$ cat src/rtl/neuron_pkg.sv
// Shared types, constants and helpers for the neuron cells.
package neuron_pkg;

  // Neuron FSM: accumulating input, or blanked after an output spike.
  typedef enum logic {
    INTEGRATE  = 1'b0,
    REFRACTORY = 1'b1
  } lif_state_e;

  // Resting membrane potential; also the value every register resets to.
  localparam int RESET_VAL = 0;

  // Saturating clamp of a signed value into [0, 2^(width-1)-1].
  // Callers sign-extend into the 64-bit argument and truncate the result.
  function automatic logic signed [63:0] satClamp(input logic signed [63:0] value,
                                                  input int unsigned width);
    logic signed [63:0] maxVal;
    maxVal = (64'sd1 <<< (width - 1)) - 64'sd1;
    if (value < 64'sd0) begin
      satClamp = 64'sd0;
    end else if (value > maxVal) begin
      satClamp = maxVal;
    end else begin
      satClamp = value;
    end
  endfunction

endpackage

$ cat src/rtl/lif_neuron_mc_syn_accum.sv
// Combinational weighted sum of the synaptic inputs that spiked this cycle.
module syn_accum #(
  parameter int N_IN  = 4,
  parameter int W_WT  = 8,
  parameter int W_SUM = 20
) (
  input  logic [N_IN-1:0]            in_spike_i,
  input  logic [N_IN-1:0][W_WT-1:0]  weight_i,
  output logic signed [W_SUM-1:0]    syn_sum_o
);

  // Sign-extend each active weight and add; W_SUM leaves headroom so it never wraps.
  always_comb begin
    syn_sum_o = '0;
    for (int i = 0; i < N_IN; i++) begin
      if (in_spike_i[i]) begin
        syn_sum_o = syn_sum_o + {{(W_SUM-W_WT){weight_i[i][W_WT-1]}}, weight_i[i]};
      end
    end
  end

endmodule

$ cat src/rtl/lif_neuron_mc.sv
// Multi-input leaky integrate-and-fire neuron with saturating membrane,
// shift or constant leak and a programmable refractory period.
module lif_neuron_mc
  import neuron_pkg::*;
#(
  parameter int N_IN  = 4,
  parameter int W_MEM = 16,
  parameter int W_WT  = 8,
  parameter int W_REF = 4,
  parameter int W_CNT = 16
) (
  input  logic                      clk,
  input  logic                      rst,
  input  logic                      en,
  input  logic [N_IN-1:0]           in_spike,
  input  logic [N_IN-1:0][W_WT-1:0] weight,
  input  logic                      leak_mode,
  input  logic [3:0]                leak_shift,
  input  logic [W_MEM-1:0]          leak_const,
  input  logic [W_MEM-1:0]          threshold,
  input  logic [W_REF-1:0]          refrac_len,
  output logic                      out_spike,
  output logic [W_MEM-1:0]          potential,
  output logic                      refractory,
  output logic [W_CNT-1:0]          spike_count
);

  localparam int W_EXT = W_MEM + $clog2(N_IN) + 2;

  lif_state_e              state_q, state_d;
  logic [W_MEM-1:0]        potential_q, potential_d;
  logic [W_REF-1:0]        refCnt_q, refCnt_d;
  logic                    outSpike_q, outSpike_d;
  logic [W_CNT-1:0]        spikeCnt_q, spikeCnt_d;

  logic signed [W_EXT-1:0] synSum;
  logic signed [W_EXT-1:0] potExt;
  logic signed [W_EXT-1:0] leakAmt;
  logic signed [W_EXT-1:0] constExt;
  logic signed [W_EXT-1:0] nextExt;
  logic [W_MEM-1:0]        nextPot;
  logic                    fire;

  syn_accum #(
    .N_IN (N_IN),
    .W_WT (W_WT),
    .W_SUM(W_EXT)
  ) u_syn_accum (
    .in_spike_i(in_spike),
    .weight_i  (weight),
    .syn_sum_o (synSum)
  );

  // Leak amount, candidate potential after clamping, and the fire decision.
  always_comb begin
    potExt   = W_EXT'(signed'(potential_q));
    constExt = W_EXT'(leak_const);
    leakAmt  = '0;
    if (leak_mode) begin
      leakAmt = (constExt < potExt) ? constExt : potExt;
    end else if (int'(leak_shift) < W_MEM) begin
      leakAmt = potExt >>> leak_shift;
    end
    nextExt = potExt + synSum - leakAmt;
    nextPot = W_MEM'(satClamp(64'(nextExt), W_MEM));
    fire    = (nextPot >= threshold);
  end

  // Next-state logic: integrate and fire, or count down the refractory period.
  always_comb begin
    state_d     = state_q;
    potential_d = potential_q;
    refCnt_d    = refCnt_q;
    outSpike_d  = 1'b0;
    spikeCnt_d  = spikeCnt_q;
    if (en) begin
      case (state_q)
        INTEGRATE: begin
          if (fire) begin
            outSpike_d  = 1'b1;
            potential_d = W_MEM'(RESET_VAL);
            spikeCnt_d  = (spikeCnt_q == '1) ? spikeCnt_q : spikeCnt_q + W_CNT'(1);
            if (refrac_len != '0) begin
              refCnt_d = refrac_len;
              state_d  = REFRACTORY;
            end
          end else begin
            potential_d = nextPot;
          end
        end
        REFRACTORY: begin
          potential_d = W_MEM'(RESET_VAL);
          if (refCnt_q <= W_REF'(1)) begin
            refCnt_d = '0;
            state_d  = INTEGRATE;
          end else begin
            refCnt_d = refCnt_q - W_REF'(1);
          end
        end
        default: state_d = INTEGRATE;
      endcase
    end
  end

  // State registers; reset wins over enable.
  always_ff @(posedge clk) begin
    if (rst) begin
      state_q     <= INTEGRATE;
      potential_q <= W_MEM'(RESET_VAL);
      refCnt_q    <= '0;
      outSpike_q  <= 1'b0;
      spikeCnt_q  <= '0;
    end else begin
      state_q     <= state_d;
      potential_q <= potential_d;
      refCnt_q    <= refCnt_d;
      outSpike_q  <= outSpike_d;
      spikeCnt_q  <= spikeCnt_d;
    end
  end

  assign out_spike   = outSpike_q;
  assign potential   = potential_q;
  assign refractory  = (state_q == REFRACTORY);
  assign spike_count = spikeCnt_q;

endmodule

$ cat config.mk
export PLATFORM = ihp-sg13g2
export DESIGN_NAME = lif_neuron_mc
export DESIGN_NICKNAME = d
export VERILOG_FILES = /design/src/rtl/neuron_pkg.sv /design/src/rtl/lif_neuron_mc_syn_accum.sv /design/src/rtl/lif_neuron_mc.sv
export SDC_FILE = /design/constraint.sdc
export NUM_CORES = 1
export LEC_CHECK = 0
export BUFFER_PORTS_ARGS = -buffer_cell sg13g2_buf_2
export CORE_AREA = 18 18 197 200
export CTS_CLUSTER_DIAMETER = 40
export DETAILED_ROUTE_END_ITERATION = 8
export DIE_AREA = 0 0 215 218
export PLACE_DENSITY_LB_ADDON = 0.25
export SETUP_SLACK_MARGIN = 0.4
export SLEW_MARGIN = 25
export SYNTH_ARGS = -nofsm -noshare
export SYNTH_HDL_FRONTEND = slang
export SYNTH_SLANG_ARGS = --single-unit
$ cat constraint.sdc
create_clock -name clk -period 4.4 [get_ports clk]
set_input_delay 0 -clock clk [delete_from_list [all_inputs] [get_ports clk]]
set_output_delay 0 -clock clk [all_outputs]
set_load 0.02 [all_outputs]
==> qor.csv, run 1 <==
stage;metric;value;unit
layout;layout.cells.most_common;buf_1;
global_routing;gr-usage-all-layers;11.8;%
synthesis;synth_cell_type_count;41;
status;outcome;finished, violations left;
job;max_cap_viol_count;0;
layout;finish.net_count;1982;
synthesis;mappedNetlistArea;0.0158;mm2
power_and_ir_drop;switching_share;48.0;%
worst_setup_path;timing.critical_path.fanout_max;4;
route;num_vias;11543;
worst_setup_path;worstRegToRegCells;49;
worst_setup_path;data_required_time_of_the_worst_path;4450;ps
synthesis;yosys_warnings;1;
worst_setup_path;slowest_delay;230;ps
route;drt_first_iter_violations;881;
route;drtAntennaViolNets;0;
timing;tightestPinTransition;379;ps
route;post_drt_wl_per_cell;22.3;um
placement;dp_slack;-420;ps
min_path;holdCritPathClass;input pin to flip-flop;
die;initial_utilization;49.7;%
timing;finClkSkew;4.83;ps
power_and_ir_drop;share_comb_of_total_power;86.1;%
worst_setup_path;setup.reg_to_reg.worst_slack;-400;ps
timing;clock.fmax;208;MHz
worst_setup_path;regToRegEndpoint;refCnt_q[1]$_SDFFE_PP0P_;
placement;io_buffers;112;
layout;final_cell_area;0.0201;mm2
placement;dp_hpwl;34200;um
timing;timing.max_slew.rel_slack;84.9;%
synthesis;postSynthRegisterBits;37;
clock_tree;ctsLongestPathBuffers;2;
clock_tree;clock-sinks;37;
route;route.detailed.drc;0;
die;coreArea;0.0317;mm2
synthesis;sequential_to_total_area_share_from_yosys_stat;11.5;%
placement;globalplace.congestion;0.526;
timing;max_fanout_violation_count;0;
power_and_ir_drop;p_int;0.00321;W
die;io_pins;114;
synthesis;syn-instance-count;1368;
power_and_ir_drop;power.sequential.fraction;9.9;%
power_and_ir_drop;worst_case_vdd_ir_drop;12600;uV
timing;final.min_clock_period;4800;ps
global_routing;grt.overflow.total;0;
route;metal2Wirelength;21300;um
clock_tree;cts_tree;built;
global_routing;grt_pass1_vias;11093;
layout;fillCellCount;1828;
synthesis;postSynthAreaPerCell;11.5;um2
timing;final.setup.worst_slack;-397;ps
die;die_area;0.0469;mm2
power_and_ir_drop;p_leak;816;nW
route;dr_wl_metal3;18100;um
worst_setup_path;setup.worst_path.class;flip-flop to flip-flop;
layout;areaGrowthSynthToFinish;27.8;%
die;fp.dieW;215;um
worst_setup_path;worstSetupStartpointType;flip-flop;
timing;setup_repair_after_global_routing_missed_its_margin;yes;
clock_tree;root_buffer;buf_8;
worst_setup_path;critical_path_s_slowest_cell;a221oi_1;
worst_setup_path;worstSetupStartpoint;potential[14]$_SDFFE_PP0P_;
route;drt_first_pass_iters;5;
worst_setup_path;cp-endpoint;refCnt_q[1]$_SDFFE_PP0P_;
timing;timing.final.crit_share;109;%
clock_tree;clk_transition_reported_paths;30;ps
route;wl;42500;um
layout;layout-drive-gt1-share;13.8;%
route;dr_wl_metal4;2960;um
clock_tree;numCtsBuffers;9;
die;die_h;218;um
route;via_per_inst;6.07;
status;violations;negative setup slack;
global_routing;grt_start_max_net_pins;9;
die;n_tap_cell;0;
timing;slew_violations;0;
power_and_ir_drop;switchingPower;0.00297;W
layout;layout.cells.most_common_list;buf_1 (433), buf_2 (161), nor2_1 (127);
worst_setup_path;cp.arrival;4850;ps
clock_tree;ctsHtreeMaxLevel;3;
timing;hold_ws;92.6;ps
min_path;hold_start;en;
worst_setup_path;path_common_cell;buf_1;
clock_tree;clock_insertion_delay_at_the_later_pin_of_the_skew_report;170;ps
power_and_ir_drop;power-per-cell-area;307;mW/mm2
placement;detailed_place.area;0.0188;mm2
die;fp-row-count;47;
global_routing;grt_antenna_before_repair;0;
layout;antenna_cells_inserted;0;
global_routing;grt_pass1_wl;67500;um
timing;timing_hold_violations_final;0;
synthesis;ys.flop_type;dfrbpq_1;
power_and_ir_drop;clockPowerShare;4.0;%
timing;setup_violations;37;
worst_setup_path;crit_path_end_kind;flip-flop;
worst_setup_path;crit-reg2reg-launch;potential[14]$_SDFFE_PP0P_;
==> through the flow <==
step / power [W] / util [%] / instances / setup TNS [ps]
final: 0.00618 / 63.5 / 1903 / -12970
after global routing: 0.00664 / 63.5 / 1903 / -22290
after CTS: 0.00587 / 62.9 / 1896 / -907
after detailed placement: 0.00516 / 59.1 / 1786 / -13610
after global placement: 0.00510 / 59.1 / 1786 / -9760
after floorplan: 0.00365 / - / 1404 / 0
==> state kept, by name, summed over array words and instances (netlist names) <==
signal	count
spike_count	16
potential	15
refractory	1
refCnt_q	4
out_spike	1
==> critical path: cells and delay by family (launching register included) <==
kind                      cells  cell delay [ps]
buffers and inverters        29             2250
xor gates and xnor gates      2              260
AOI/OAI and AO/OA            10             1070
DFF                           1              190
and+or+nand+nor               8              900
==> Yosys cell counts, types with 11 or more instances <==
cell,number,area share (%)
buf_1,54,2.5
o21ai_1,110,6.3
nor3_2,14,1.5
dfrbpq_1,37,12
nor2b_1,51,2.9
xor2_1,16,1.5
a21oi_1,99,5.7
mux4_1,12,2.9
mux2_1,50,5.8
nand4_1,23,1.6
nand2b_1,36,2.1
buf_4,46,4.2
xnor2_1,40,3.7
a221oi_1,48,4.4
buf_8,12,1.8
nor3_1,40,2.3
nor2_1,131,6.0
a22oi_1,32,2.2
nand3b_1,18,1.5
or4_1,14,1.3
nor4_1,14,0.97
nand3_1,70,4.0
and2_1,46,2.6
a21o_1,42,3.4
nand2_1,128,5.9
or2_1,26,1.5
and4_1,11,1.0
and3_1,25,2.0
inv_1,64,2.2
buf_2,23,1.3
==> power groups by stage <==
stage                     registers, W  clock network, W  logic (W)
final                         0.000610          0.000249    0.00532
after global routing          0.000616          0.000263    0.00576
after CTS                     0.000609          0.000250    0.00502
after detailed placement      0.000612                 0    0.00454
after global placement        0.000611                 0    0.00449
after floorplan               0.000627                 0    0.00302
==> layout make-up <==
cell class                 instances  area [um2]  area share, %
tie                               38         276           1.37
timing repair buffer             622        5310           26.3
clock inverter                     3        16.3         0.0811
sequential                        37        1820           9.02
inverter                          64         348           1.73
multi-input combinational       1130       12200           60.4
clock buffer                       9         212           1.05
==> cells by family after synthesis <==
| group | after synthesis | share of synthesized area, % |
|---|---|---|
| AOI/OAI and AO/OA | 335 | 22.4 |
| xor gates and xnor gates | 56 | 5.16 |
| buffers and inverters | 199 | 12.1 |
| DFF | 37 | 11.5 |
| muxes | 66 | 9.17 |
| other | 2 | 0.0921 |
| and+or+nand+nor | 673 | 39.6 |
==> worst min path at each step <==
stage / slack (ps) / end / cells after the start
final: 90 / refCnt_q[1]$_SDFFE_PP0P_ / 3
after global routing: 90 / refCnt_q[1]$_SDFFE_PP0P_ / 3
after CTS: 80 / refCnt_q[1]$_SDFFE_PP0P_ / 3
after detailed placement: 250 / out_spike / 1
after global placement: 240 / out_spike / 1
after floorplan: 190 / out_spike / 0
==> per-layer routing <==
layer / track usage [%] / part of all wire (%) / vias up
Metal1: - / - / 5885
Metal2: 29.3 / 50 / 5149
Metal3: 18.4 / 43 / 497
Metal4: 0.489 / 7.0 / 12
Metal5: 0 / 0.17 / -
==> timing repair <==
item                                   4_1_cts  5_1_grt
pin swaps                                   75       21
setup buffers                               98        7
endpoints found under the hold margin        0        0
setup endpoints to repair                   37       37
hold buffers                                 0        0
resized for setup                           32       20
No activity file was read; power rests on OpenSTA's default activity.
==> run 2: changes to the inputs <==
--- a/config.mk
+++ b/config.mk
@@ -5,11 +5,12 @@
 export SDC_FILE = /design/constraint.sdc
 export NUM_CORES = 1
 export LEC_CHECK = 0
+export ABC_AREA = 1
 export BUFFER_PORTS_ARGS = -buffer_cell sg13g2_buf_2
-export CORE_AREA = 18 18 197 200
+export CORE_AREA = 18 18 168 171
 export CTS_CLUSTER_DIAMETER = 40
 export DETAILED_ROUTE_END_ITERATION = 8
-export DIE_AREA = 0 0 215 218
+export DIE_AREA = 0 0 186 189
 export PLACE_DENSITY_LB_ADDON = 0.25
 export SETUP_SLACK_MARGIN = 0.4
 export SLEW_MARGIN = 25
==> run 2 against run 1 <==
The run still ends with negative setup slack unresolved. Highest routed layer unchanged. Maximum frequency is 6.6% higher. Critical path depth grew 9. Clock skew rose by 1.5 ps. Final area is 32% lower. Non-clock buffer count decreased by 348. Sequential share of layout area up 4.2 points. Critical path type unchanged. Via count shrank 35%.
==> qor.csv, run 2 <==
stage;metric;value;unit
job;max_cap_viol_count;0;
timing;timing.final.crit_share;102;%
synthesis;mappedNetlistArea;0.0110;mm2
worst_setup_path;crit_path_end_kind;flip-flop;
route;via_per_inst;5.51;
synthesis;postSynthAreaPerCell;10.2;um2
layout;finish.net_count;1436;
synthesis;synth-xor-area-share;8.56;%
die;fp-row-count;40;
die;fp.dieW;186;um
clock_tree;root_buffer;buf_8;
timing;tightestPinTransition;325;ps
layout;post_route_insts_no_fill;1357;
placement;globalplace.congestion;0.527;
layout;layout-drive-gt1-share;23.7;%
route;dr_wl_metal4;1470;um
synthesis;netlist.area_leader.share;18.6;%
route;post_drt_wl_per_cell;20.2;um
synthesis;synth.largest_area_cell;nand2_1;
global_routing;grt_start_max_net_pins;9;
timing;setup_violations;34;
layout;areaGrowthSynthToFinish;25.2;%
worst_setup_path;cp_top_family;buffers and inverters;
route;drtAntennaViolNets;0;
clock_tree;clk_transition_reported_paths;30;ps
placement;io_buffers;112;
worst_setup_path;critical_path_s_slowest_cell;a221oi_1;
power_and_ir_drop;worst_case_vdd_ir_drop;6850;uV
power_and_ir_drop;power-per-cell-area;238;mW/mm2
die;die_area;0.0352;mm2
worst_setup_path;path_common_cell;buf_1;
timing;totalNegativeSetupSlack;-2430;ps
layout;regArea;0.00182;mm2
synthesis;synth_commonest_cells;nand2_1 (282), nand3_1 (126), inv_1 (125);
worst_setup_path;data_required_time_of_the_worst_path;4440;ps
die;io_pins;114;
status;violations;negative setup slack;
placement;dp_hpwl;21400;um
timing;clock.fmax;222;MHz
layout;layout.cells.most_common;nand2_1;
synthesis;syn-instance-count;1077;
synthesis;postSynthRegisterBits;37;
worst_setup_path;slowest_delay;300;ps
timing;max_fanout_violation_count;0;
layout;layout.cells.most_common_list;nand2_1 (254), buf_1 (131), buf_2 (127);
worst_setup_path;setup.worst_path.class;flip-flop to flip-flop;
synthesis;yosys.area_share.simple;47.0;%
status;outcome;finished, violations left;
synthesis;yosys.cell_count.top_type;nand2_1;
timing;setup_repair_after_global_routing_missed_its_margin;yes;
clock_tree;numCtsBuffers;9;
global_routing;grt_pass1_vias;7347;
global_routing;grt.overflow.total;0;
worst_setup_path;timing.critical_path.fanout_max;8;
route;drt_first_pass_iters;5;
clock_tree;ctsLongestPathBuffers;2;
timing;timing.max_slew.rel_slack;87.0;%
timing;final.setup.worst_slack;-99.6;ps
global_routing;grt_pass1_wl;42700;um
power_and_ir_drop;finalPower;0.00328;W
worst_setup_path;cp.arrival;4540;ps
worst_setup_path;worstSetupStartpointType;flip-flop;
layout;multiInputGateArea;0.00822;mm2
clock_tree;cts_tree;built;
route;num_vias;7477;
synthesis;muxShareOfSynthArea;0;%
synthesis;ys_top_cells_by_area;nand2_1 (19%), dfrbpq_1 (16%), nand3_1 (10%);
synthesis;synth_cell_type_count;37;
layout;max_reg_flops;16;
synthesis;synth_comb_area_leader;simple AND/OR/NAND/NOR gates;
global_routing;grt_antenna_before_repair;0;
power_and_ir_drop;p_leak;613;nW
synthesis;ys.flop_type;dfrbpq_1;
timing;finClkSkew;6.29;ps
route;wl;27300;um
placement;dp_slack;10.7;ps
layout;fillCellCount;1365;
die;n_tap_cell;0;
route;dr_wl_metal3;12100;um
worst_setup_path;worstPathBufferInverterCount;30;
global_routing;gr-usage-all-layers;10.1;%
route;drt_first_iter_violations;466;
die;die_h;189;um
timing;final.min_clock_period;4500;ps
clock_tree;clock-sinks;37;
synthesis;sequential_to_total_area_share_from_yosys_stat;16.4;%
timing;timing_hold_violations_final;0;
layout;antenna_cells_inserted;0;
timing;slew_violations;0;
die;initial_utilization;48.7;%
min_path;holdCritPathClass;input pin to flip-flop;
clock_tree;ctsHtreeMaxLevel;3;
synthesis;fraction_of_the_mapped_netlist_area_in_compound_gates;16.8;%
route;route.detailed.drc;0;
die;coreArea;0.0226;mm2
clock_tree;clock_insertion_delay_at_the_later_pin_of_the_skew_report;170;ps
synthesis;yosys_warnings;1;
placement;numPlacedInstances;1262;
route;metal2Wirelength;13800;um
[run 2: cell count changes after synthesis, sizes merged, moves of 47 or more]
cell,before,now
buf,135,42
o21ai,110,63
nor2,133,55
a221oi,48,1
nand3,70,126
inv,64,131
nand2,128,365
nor3,54,5
mux2,54,0
[run 2: logic make-up (layout without fill, tap and decap cells)]
kind of cell    after synthesis  count (layout)
buf+inv                     173             417
simple gates                614             614
xor+xnor                     65              65
compound gates              186             186
flops                        37              37
other cells                   2              38
[run 2: cell type report]
| cell class | count | area share [%] |
|---|---|---|
| multi-input combinational | 865 | 59.6 |
| clock inverter | 3 | 0.118 |
| sequential | 37 | 13.2 |
| timing repair buffer | 274 | 18.2 |
| inverter | 131 | 5.44 |
| clock buffer | 9 | 1.54 |
| tie | 38 | 2.00 |
[run 2: per-layer routing]
metal | share of wire, % | global-route usage, % | vias to the layer above
Metal2 | 50 | 23.9 | 3249
Metal1 | - | - | 3993
Metal3 | 44 | 16.8 | 233
Metal5 | 0.015 | 0 | -
Metal4 | 5.4 | 0.336 | 2
[run 2: where the power goes]
group / internal, W / switching (W) / total, W
Clock: 0.000152 / 0.000100 / 0.000253
Combinational: 0.00103 / 0.00139 / 0.00242
Sequential: 0.000565 / 0.0000491 / 0.000614
Total: 0.00174 / 0.00154 / 0.00328
[run 2: worst paths after layout]
path / start / endpoint / slack, ps / cells after the start
min: en / refCnt_q[1]$_SDFFE_PP0P_ / 110 / 4
min reg2reg: spike_count[14]$_SDFFE_PP0P_ / spike_count[14]$_SDFFE_PP0P_ / 300 / 2
max reg2reg: potential[9]$_SDFFE_PP0P_ / spike_count[5]$_SDFFE_PP0P_ / -100 / 58
max: potential[9]$_SDFFE_PP0P_ / spike_count[5]$_SDFFE_PP0P_ / -100 / 58
[run 2: through the flow]
stage | util [%] | hold WS (ps) | instance area (um2)
6_report | 60.9 | 109 | 13800
5_1_grt | 60.9 | 110 | 13800
3_5_place_dp | 55.0 | 186 | 12500
4_1_cts | 59.4 | 97.1 | 13500
3_3_place_gp | 55.0 | 183 | 12500
2_1_floorplan | - | 162 | 11300
[run 2: what timing repair did]
item | CTS | global route
resized for setup | 47 | 50
hold buffers | 1 | 0
endpoints found under the hold margin | 3 | 0
pin swaps | 21 | 27
setup buffers | 68 | 14
setup endpoints to repair | 37 | 37
[run 2: worst register-to-register path: cells and delay by family (launching register included)]
| family | cells | stage delay, ps |
|---|---|---|
| AO/OA/AOI/OAI | 5 | 730 |
| buffers and inverters | 30 | 2080 |
| flip-flops | 1 | 200 |
| AND/OR/NAND/NOR | 23 | 1330 |
